--- src/rtl/ooop_types.sv ---
// ----------------------------------------------------------------------------
// ooop_types: shared types for the out-of-order core slice.
//   PREG_W     physical register tag width
//   ROB_W      reorder-buffer index width
//   RS_DEPTH   default reservation-station depth
//   fu_type_t  functional-unit class an instruction is routed to
//   rs_entry_t one reservation-station entry as delivered by dispatch
// ----------------------------------------------------------------------------
package ooop_types;

    localparam int PREG_W   = 6;
    localparam int ROB_W    = 6;
    localparam int RS_DEPTH = 8;

    typedef enum logic [1:0] {
        FU_ALU = 2'd0,
        FU_BRU = 2'd1,
        FU_LSU = 2'd2
    } fu_type_t;

    typedef struct packed {
        fu_type_t          fu;
        logic [ROB_W-1:0]  rob_idx;
        logic [3:0]        op;
        logic              rs1_used;
        logic [PREG_W-1:0] prs1;
        logic              prs1_ready;
        logic              rs2_used;
        logic [PREG_W-1:0] prs2;
        logic              prs2_ready;
        logic [PREG_W-1:0] prd;
        logic [15:0]       imm;
    } rs_entry_t;

endpackage

--- src/rtl/rs_age_select.sv ---
// ----------------------------------------------------------------------------
// rs_age_select: age matrix for a reservation station plus oldest-eligible pick.
//   clk, rst_n   clock, asynchronous active-low reset
//   flush_i      clear the whole matrix
//   valid_i      slots currently occupied (registered view)
//   ins_en_i     a new entry is written this cycle
//   ins_idx_i    slot receiving the new entry
//   elig_i       slots that may issue this cycle
//   grant_o      one-hot: the oldest eligible slot (all zero when none)
// Matrix meaning: age_q[r][c] = 1 means slot r is older than slot c.
// ----------------------------------------------------------------------------
module rs_age_select #(
    parameter int DEPTH = 8,
    localparam int IDX_W = $clog2(DEPTH)
) (
    input  logic             clk,
    input  logic             rst_n,
    input  logic             flush_i,
    input  logic [DEPTH-1:0] valid_i,
    input  logic             ins_en_i,
    input  logic [IDX_W-1:0] ins_idx_i,
    input  logic [DEPTH-1:0] elig_i,
    output logic [DEPTH-1:0] grant_o
);

    logic [DEPTH-1:0] age_q [DEPTH];
    logic [DEPTH-1:0] age_d [DEPTH];

    // A new entry is younger than every occupied slot: its own row is cleared
    // and its column is set in every occupied row. Rows of freed slots may keep
    // stale bits; they are rewritten when the slot is reused and never matter
    // meanwhile because only eligible (hence valid) rows are consulted.
    always_comb begin
        for (int r = 0; r < DEPTH; r++) begin
            age_d[r] = age_q[r];
        end
        if (flush_i) begin
            for (int r = 0; r < DEPTH; r++) begin
                age_d[r] = '0;
            end
        end else if (ins_en_i) begin
            for (int r = 0; r < DEPTH; r++) begin
                if (IDX_W'(r) == ins_idx_i) begin
                    age_d[r] = '0;
                end else begin
                    age_d[r][ins_idx_i] = valid_i[r];
                end
            end
        end
    end

    always_ff @(posedge clk or negedge rst_n) begin
        if (!rst_n) begin
            for (int r = 0; r < DEPTH; r++) begin
                age_q[r] <= '0;
            end
        end else begin
            for (int r = 0; r < DEPTH; r++) begin
                age_q[r] <= age_d[r];
            end
        end
    end

    // Slot c wins when it is eligible and no other eligible slot is older.
    always_comb begin
        grant_o = '0;
        for (int c = 0; c < DEPTH; c++) begin
            logic blocked;
            blocked = 1'b0;
            for (int r = 0; r < DEPTH; r++) begin
                if (elig_i[r] && age_q[r][c]) begin
                    blocked = 1'b1;
                end
            end
            grant_o[c] = elig_i[c] && !blocked;
        end
    end

endmodule

--- src/rtl/rs_queue.sv ---
// ----------------------------------------------------------------------------
// rs_queue: reservation station for one functional-unit class.
// Holds dispatched entries until both source operands are ready (CDB wakeup),
// then offers the oldest ready entry to the FU.
//   clk, rst_n      clock, asynchronous active-low reset
//   flush_i         discard all entries (wins over same-cycle insert/issue)
//   in_valid_i      insert request from dispatch
//   in_ready_o      space available, from the registered occupancy count
//   in_entry_i      entry to insert
//   cdb_valid_i     completion broadcast valid
//   cdb_prd_i       physical tag becoming ready
//   issue_valid_o   an entry is ready to issue
//   issue_ready_i   FU accepts this cycle
//   issue_entry_o   selected entry, ready bits shown as 1
//   count_o         number of occupied slots
// Configuration macro RS_WAKEUP_BYPASS_EN: when defined, a CDB match makes a
// stored entry eligible in the same cycle; otherwise only registered ready
// bits count (one cycle from broadcast to issue).
// ----------------------------------------------------------------------------
module rs_queue
    import ooop_types::*;
#(
    parameter int DEPTH  = RS_DEPTH,
    parameter int PREG_W = ooop_types::PREG_W,
    localparam int IDX_W = $clog2(DEPTH),
    localparam int CNT_W = $clog2(DEPTH + 1)
) (
    input  logic              clk,
    input  logic              rst_n,
    input  logic              flush_i,
    input  logic              in_valid_i,
    output logic              in_ready_o,
    input  rs_entry_t         in_entry_i,
    input  logic              cdb_valid_i,
    input  logic [PREG_W-1:0] cdb_prd_i,
    output logic              issue_valid_o,
    input  logic              issue_ready_i,
    output rs_entry_t         issue_entry_o,
    output logic [CNT_W-1:0]  count_o
);

    localparam logic [CNT_W-1:0] DEPTH_C = CNT_W'(DEPTH);

    logic [DEPTH-1:0] valid_q, valid_d;
    rs_entry_t        entry_q [DEPTH];
    rs_entry_t        entry_d [DEPTH];
    logic [CNT_W-1:0] count_q, count_d;

    logic [DEPTH-1:0] cdb_hit1, cdb_hit2;
    logic [DEPTH-1:0] src1_rdy, src2_rdy;
    logic [DEPTH-1:0] elig;
    logic [DEPTH-1:0] grant;
    logic [IDX_W-1:0] free_idx;
    logic             ins_fire, iss_fire;
    rs_entry_t        ins_entry;

    // ---------------- wakeup compare and eligibility ----------------
    for (genvar gi = 0; gi < DEPTH; gi++) begin : g_slot
        assign cdb_hit1[gi] = cdb_valid_i && (entry_q[gi].prs1 == cdb_prd_i);
        assign cdb_hit2[gi] = cdb_valid_i && (entry_q[gi].prs2 == cdb_prd_i);
`ifdef RS_WAKEUP_BYPASS_EN
        assign src1_rdy[gi] = !entry_q[gi].rs1_used || entry_q[gi].prs1_ready || cdb_hit1[gi];
        assign src2_rdy[gi] = !entry_q[gi].rs2_used || entry_q[gi].prs2_ready || cdb_hit2[gi];
`else
        assign src1_rdy[gi] = !entry_q[gi].rs1_used || entry_q[gi].prs1_ready;
        assign src2_rdy[gi] = !entry_q[gi].rs2_used || entry_q[gi].prs2_ready;
`endif
        assign elig[gi] = valid_q[gi] && src1_rdy[gi] && src2_rdy[gi];
    end

    // ---------------- handshakes ----------------
    assign in_ready_o    = (count_q < DEPTH_C);
    assign issue_valid_o = (|elig) && !flush_i;
    assign ins_fire      = in_valid_i && in_ready_o && !flush_i;
    assign iss_fire      = issue_valid_o && issue_ready_i;
    assign count_o       = count_q;

    // Lowest-index free slot; only used when in_ready_o guarantees one exists.
    always_comb begin
        free_idx = '0;
        for (int i = DEPTH - 1; i >= 0; i--) begin
            if (!valid_q[i]) begin
                free_idx = IDX_W'(i);
            end
        end
    end

    // Incoming entry: unused sources are stored ready, and a broadcast in the
    // insert cycle is captured so the tag is not missed.
    always_comb begin
        ins_entry = in_entry_i;
        if (!in_entry_i.rs1_used || (cdb_valid_i && in_entry_i.prs1 == cdb_prd_i)) begin
            ins_entry.prs1_ready = 1'b1;
        end
        if (!in_entry_i.rs2_used || (cdb_valid_i && in_entry_i.prs2 == cdb_prd_i)) begin
            ins_entry.prs2_ready = 1'b1;
        end
    end

    rs_age_select #(
        .DEPTH (DEPTH)
    ) u_age (
        .clk       (clk),
        .rst_n     (rst_n),
        .flush_i   (flush_i),
        .valid_i   (valid_q),
        .ins_en_i  (ins_fire),
        .ins_idx_i (free_idx),
        .elig_i    (elig),
        .grant_o   (grant)
    );

    // ---------------- slot array next state ----------------
    always_comb begin
        valid_d = valid_q;
        for (int i = 0; i < DEPTH; i++) begin
            entry_d[i] = entry_q[i];
            // Waking an invalid slot is harmless; it is overwritten on insert.
            if (cdb_hit1[i]) begin
                entry_d[i].prs1_ready = 1'b1;
            end
            if (cdb_hit2[i]) begin
                entry_d[i].prs2_ready = 1'b1;
            end
        end
        if (iss_fire) begin
            valid_d = valid_d & ~grant;
        end
        if (ins_fire) begin
            valid_d[free_idx] = 1'b1;
            entry_d[free_idx] = ins_entry;
        end
        if (flush_i) begin
            valid_d = '0;
        end
    end

    always_comb begin
        count_d = count_q;
        if (flush_i) begin
            count_d = '0;
        end else begin
            unique case ({ins_fire, iss_fire})
                2'b10:   count_d = count_q + CNT_W'(1);
                2'b01:   count_d = count_q - CNT_W'(1);
                default: count_d = count_q;
            endcase
        end
    end

    always_ff @(posedge clk or negedge rst_n) begin
        if (!rst_n) begin
            valid_q <= '0;
            count_q <= '0;
            for (int i = 0; i < DEPTH; i++) begin
                entry_q[i] <= '0;
            end
        end else begin
            valid_q <= valid_d;
            count_q <= count_d;
            for (int i = 0; i < DEPTH; i++) begin
                entry_q[i] <= entry_d[i];
            end
        end
    end

    // ---------------- issue mux ----------------
    // grant is one-hot or zero, so an AND-OR mux yields all zeros when idle.
    always_comb begin
        issue_entry_o = '0;
        for (int i = 0; i < DEPTH; i++) begin
            if (grant[i]) begin
                issue_entry_o = issue_entry_o | entry_q[i];
            end
        end
        if (|grant) begin
            issue_entry_o.prs1_ready = 1'b1;
            issue_entry_o.prs2_ready = 1'b1;
        end
    end

endmodule
--- config.mk ---
export PLATFORM = asap7
export DESIGN_NAME = rs_queue
export DESIGN_NICKNAME = d
export VERILOG_FILES = /design/src/rtl/ooop_types.sv /design/src/rtl/rs_age_select.sv /design/src/rtl/rs_queue.sv
export SDC_FILE = /design/constraint.sdc
export NUM_CORES = 1
export LEC_CHECK = 0
export BUFFER_PORTS_ARGS = -buffer_cell BUFx3_ASAP7_75t_R
export CAP_MARGIN = 20
export CELL_PAD_IN_SITES_DETAIL_PLACEMENT = 1
export CELL_PAD_IN_SITES_GLOBAL_PLACEMENT = 1
export CORE_MARGIN = 1
export CORE_UTILIZATION = 35
export CORNER = BC
export CTS_CLUSTER_SIZE = 16
export DETAILED_ROUTE_END_ITERATION = 6
export PLACE_DENSITY = 0.65
export SYNTH_ARGS = -nofsm -noshare
export SYNTH_HDL_FRONTEND = slang
export SYNTH_SLANG_ARGS = --single-unit
--- constraint.sdc ---
# times in ps, capacitances in fF
create_clock -name clk -period 600 [get_ports clk]
set_clock_uncertainty 10 [all_clocks]
set_input_delay 90 -clock clk [delete_from_list [all_inputs] [get_ports clk]]
set_output_delay 90 -clock clk [all_outputs]
set_load 0.5 [all_outputs]
; ---- Word-level counts from Yosys, hierarchy flattened
; Index checks and enable logic that the tools add are counted.
[word_totals]
regBits = 476
elab_cells = 434
input_bits = 62
[op_classes]
add_sub_neg = 2
n_mux = 129
magnitude_cmp = 5
eq_ne = 27
n_bitwise = 11
n_reduce_logical = 162
[op_table]
columns = cell, count
row1 = two-way mux 50 bit, 9
row2 = bitwise mux 400 bit, 1
row3 = two-way mux 381 bit, 1
row4 = OR 50 bit, 7
row5 = demux 50 bit (select 3 bit), 1
row6 = two-way mux 64 bit, 2
row7 = logical AND 1 bit, 112
row8 = == test 6 bit, 18
row9 = two-way mux 8 bit, 11
row10 = two-way mux 1 bit, 85
row11 = bitwise mux 8 bit, 8
row12 = zero test 1 bit, 27
row13 = two-way mux 3 bit, 8
row14 = logical OR 1 bit, 18
row15 = OR reduction 8 bit, 2
row16 = == test 3 bit (first input constant), 4
row17 = AND 8 bit, 1
row18 = NOT 8 bit, 1
row19 = OR 8 bit, 1
row20 = case mux 4 bit (2 select lines), 1
row21 = == test 2 x 3 -> 1 bit (first input constant), 2
row22 = adder 4 x 1 -> 4 bit (second input constant), 1
row23 = >= comparator 4 bit (second input constant), 1
row24 = less-than comparator 3 x 4 -> 1 bit (second input constant), 1
row25 = 13 further kinds, 13

; ---- Logic depth before layout (Yosys ltp)
[logic_depth]
depth_word = 31
mapped_depth = 12
ltp_nobuf = 10

; ---- Cells and area by module
; A second synthesis with hierarchy kept.
[unflattened]
hier_cells = 2604
hier_area_um2 = 368.058
[by_module_without_submodules]
columns = module, area_per_inst_um2, instances, cells_each
row1 = rs_queue, 321.197, 1, 2267
row2 = rs_age_select, 46.860, 1, 337

; ---- Least setup slack after synthesis
; OpenSTA, ideal clock, no wires.
[synth_timing]
path_kind = register to output
startpoint = reg valid_q[5]
endpoint = out issue_entry_o[30] (netlist name)
setup_slack_ps = 252.4
t_arrival_ps = 247.6
path_stages_with_launch = 11
required_ps = 500.0
path_cell_list = DFFASRHQNx1 -> BUFx6f -> AO221x1 -> BUFx6f -> OR2x2 -> OA211x2 -> BUFx6f -> AND2x2 -> OR4x1 -> OR5x1 -> BUFx2
[synth_lines]
columns = element, line_no
row1 = "start, declared", rs_queue.sv:44  ; logic [DEPTH-1:0] valid_q, valid_d;
row2 = "start signal, assigned", rs_queue.sv:159  ; valid_q <= valid_d;
row3 = "end, declared", rs_queue.sv:38  ; output rs_entry_t issue_entry_o,

==> reports/qor.csv <==
stage;metric;value;unit
global_routing;overflow;0;
sta;fin_tns_setup;0;ps
die;core.rowCount;118;
global_routing;grt_pass1_vias;23500;
route;vias_per_cell;8.45;
sta;rsz0062_at_grt;false;
synth;synthTopCellsByArea;DFFASRHQNx1 (49%), AO21x1 (9.3%), NOR2x1 (4.5%), OAI22x1 (4.1%), AND2x2 (3.2%);
route;firstDrtPassIters;4;
setup_path;crit_chain;AO221x1 > OAI22x1 > AOI211x1 > NAND2x2 > NOR2x1 > OR4x1 > BUFx3;
setup_path;required;500;ps
route;via_count;26800;
cells_and_area;drive_gt1_share;19.8;%
setup_path;start_kind;flop;
clock_network;clk_pin_slew;13;ps
pwr;sw_frac_of_total;31.4;%
clock_network;clock_latency;73;ps
sta;whs;8.28;ps
sta;fin_crit;548;ps
placed_design;gp_congestion;0.596;
pwr;p_clk_share;33.0;%
setup_path;path_buf_inv;1;
die;die_h;34.1;um
pwr;internal_power;2.02;mW
sta;hold_viol;0;
die;chipWidth;34.1;um
setup_path;cp-end-kind;output port;
sta;setup_viol;0;
sta;drv_slew;81;
synth;yosysUniqueCellTypes;43;
global_routing;grt_max_degree;123;
clock_network;postCtsSetupBuffers;0;
global_routing;grt_pass1_wl;15900;um
synth;synth-seq-cells;468;
cells_and_area;area.growth.synth_to_final;11.0;%
die;die-area;1160;sq um
clock_network;cts_hold_buf;0;
synth;yosysTopAreaCell;DFFASRHQNx1;
setup_path;worstReg2RegStart;valid_q[2];
pwr;irDropWorstVdd;0.00392;V
route;drc;0;
min_path;hp-class;in2async;
route;ant_nets;0;
setup_path;rrSetupSlack;168;ps
clock_network;htree_levels;2;
pwr;power_density;7380;nW/um^2
synth;yosysTopAreaCellShare;49.3;%
sta;finalCritPeriodShare;91.4;%
die;ios;118;
synth;syn_inst;2395;
setup_path;cpPeakStageDelay;108;ps
flow_run;maxCapViolations;0;
global_routing;grt_usage;11.4;%
synth;synth_warnings;1;
route;drt_iter0_drc;751;
setup_path;critPathMaxFanout;27;
clock_network;cts_tree;done;
synth;synth_ff_type;DFFASRHQNx1;
setup_path;r2r-end;entry_q[280];
pwr;combPwrFrac;24.7;%
synth;avgSynthCellArea;0.150;sq um
setup_path;arrival;448;ps
synth;async_reset_ff_share;100;%
sta;relSlewSlack;-17.6;%
cells_and_area;nNetsFinal;2931;
pwr;switchingPower;0.923;mW
pwr;pwr-share-seq;42.3;%
setup_path;critPathKind;reg2out;
clock_network;cts_buffers;35;
clock_network;clockRootBuffer;BUFx8;
status;failed_checks;max-slew violations;
clock_network;cts.repair.resized;0;
pwr;leakagePower;207;nW
setup_path;reg2reg_depth;7;
route;wl_per_cell;3.55;um
synth;syn_area;360;sq um
die;initial_utilization;35.2;%
sta;clock.fmax;1820;MHz
placed_design;hpwl;7260;um
placed_design;portBuffers;117;
setup_path;cp_top_family;simple AND/OR/NAND/NOR gates;
status;status;finished, violations left;
cells_and_area;antenna_cells;0;
clock_network;clockBufferDepth;3;
setup_path;crit_path_top_delay_cell;NAND2x2;
route;totalWireLength;11200;um
clock_network;clock-sinks;468;
synth;ys_seq_area_share;49.3;%
die;core;1020;sq um
sta;worst_pin_slew;376;ps
==> power by group through the flow <==
stage	Clock, mW	Sequential, mW	Combinational, mW
floorplan	0	1.24	0.555
global placement	0	1.26	0.714
detailed placement	0	1.26	0.721
CTS	0.979	1.24	0.725
global route	1.02	1.25	0.757
finish	0.971	1.24	0.727
==> sequential cells by signal, indices dropped and copies added, names as in the netlist <==
name / count
count_o: 4
entry_q: 400
u_age.age_q: 56
valid_q: 8
==> cell usage in the layout (no fill, tap or decap), types with 60 or more instances in the layout <==
| cell | instances |
|---|---|
| INVx1 | 252 |
| NOR2x1 | 185 |
| OA21x2 | 60 |
| XOR2x2 | 63 |
| TIEHIx1 | 468 |
| AO21x1 | 381 |
| AND2x2 | 133 |
| DFFASRHQNx1 | 468 |
| OAI22x1 | 101 |
| OR3x1 | 65 |
| AND3x1 | 100 |
| BUFx3 | 134 |
==> synthesized netlist by cell type, types with 2 or more instances <==
library cell,number
BUFx3,29
AO222x2,2
AND2x4,4
OR3x1,65
BUFx6f,13
AND4x1,31
OR2x2,32
AND3x1,102
AO221x1,57
BUFx2,127
AOI221x1,2
XNOR2x2,42
OA21x2,60
XOR2x2,63
AO21x1,381
OAI22x1,101
AND5x1,4
BUFx4f,6
OA22x2,12
INVx1,252
DFFASRHQNx1,468
NAND2x1,58
OR5x1,6
AO33x2,8
AOI21x1,10
AND2x2,133
NAND2x2,4
AO211x2,2
BUFx12f,2
AO32x1,48
OR4x1,24
OA211x2,14
AOI211x1,7
OAI21x1,33
NOR2x1,185
==> through the flow <==
stage / area (sq um) / setup slack [ps] / power (mW) / std cells / utilization (%)
6_report: 399 / 51.5 / 2.94 / 3167 / 39.1
5_1_grt: 399 / 34.0 / 3.02 / 3167 / 39.1
4_1_cts: 399 / 48.2 / 2.95 / 3167 / 39.1
3_5_place_dp: 387 / 126 / 1.98 / 3127 / 38.0
3_3_place_gp: 387 / 134 / 1.97 / 3127 / 38.0
2_1_floorplan: 380 / 252 / 1.79 / 2862 / -
==> worst reg2reg max path, stage delays in order (launching register included) <==
cell and delay (ps):
DFFASRHQNx1 73, OR4x1 44, AO21x2 27, AND2x2 44
OA211x2 76, NAND2x1 99, AND3x1 42, AOI21x1 8
==> cell type report <==
type	instances	area, sq um
inverters	253	11.1
tie cells	468	20.5
well taps	296	8.63
multi-input cells	1495	156
flip-flops and latches	468	177
clock buffers	39	11.4
fillers	5907	621
clock inverters	1	0.350
repair buffers	147	13.7
==> metal layers <==
metal	global-route usage, %	wire (um)	vias up
M1	-	-	8661
M2	27.8	4250	15900
M3	23.5	5600	2008
M4	2.58	1180	169
M5	1.65	217	4
M6	0	2	2
M7	0	4	-
==> worst max-delay path by stage <==
stage                     from                 to  cells past startpoint
floorplan           valid_q[5]  issue_entry_o[30]                     10
global placement       flush_i       entry_q[293]                      6
detailed placement     flush_i       entry_q[280]                      7
CTS                 valid_q[5]  issue_entry_o[28]                      7
global route        valid_q[5]  issue_entry_o[34]                      7
finish              valid_q[5]  issue_entry_o[34]                      7
==> cells by family (layout without fill, tap and decap cells) <==
| kind of cell | after synthesis | in the layout | synth area share [%] |
|---|---|---|---|
| and+or+nand+nor | 650 | 650 | 16.3 |
| AOI/OAI and AO/OA | 739 | 739 | 22.3 |
| other | 1 | 468 | 0.0122 |
| DFF | 468 | 468 | 49.3 |
| adders and majority gates | 1 | 1 | 0.0568 |
| buffers and inverters | 431 | 440 | 7.27 |
| xor gates and xnor gates | 105 | 105 | 4.68 |
Note: power is estimated with default switching activity, not from simulation.
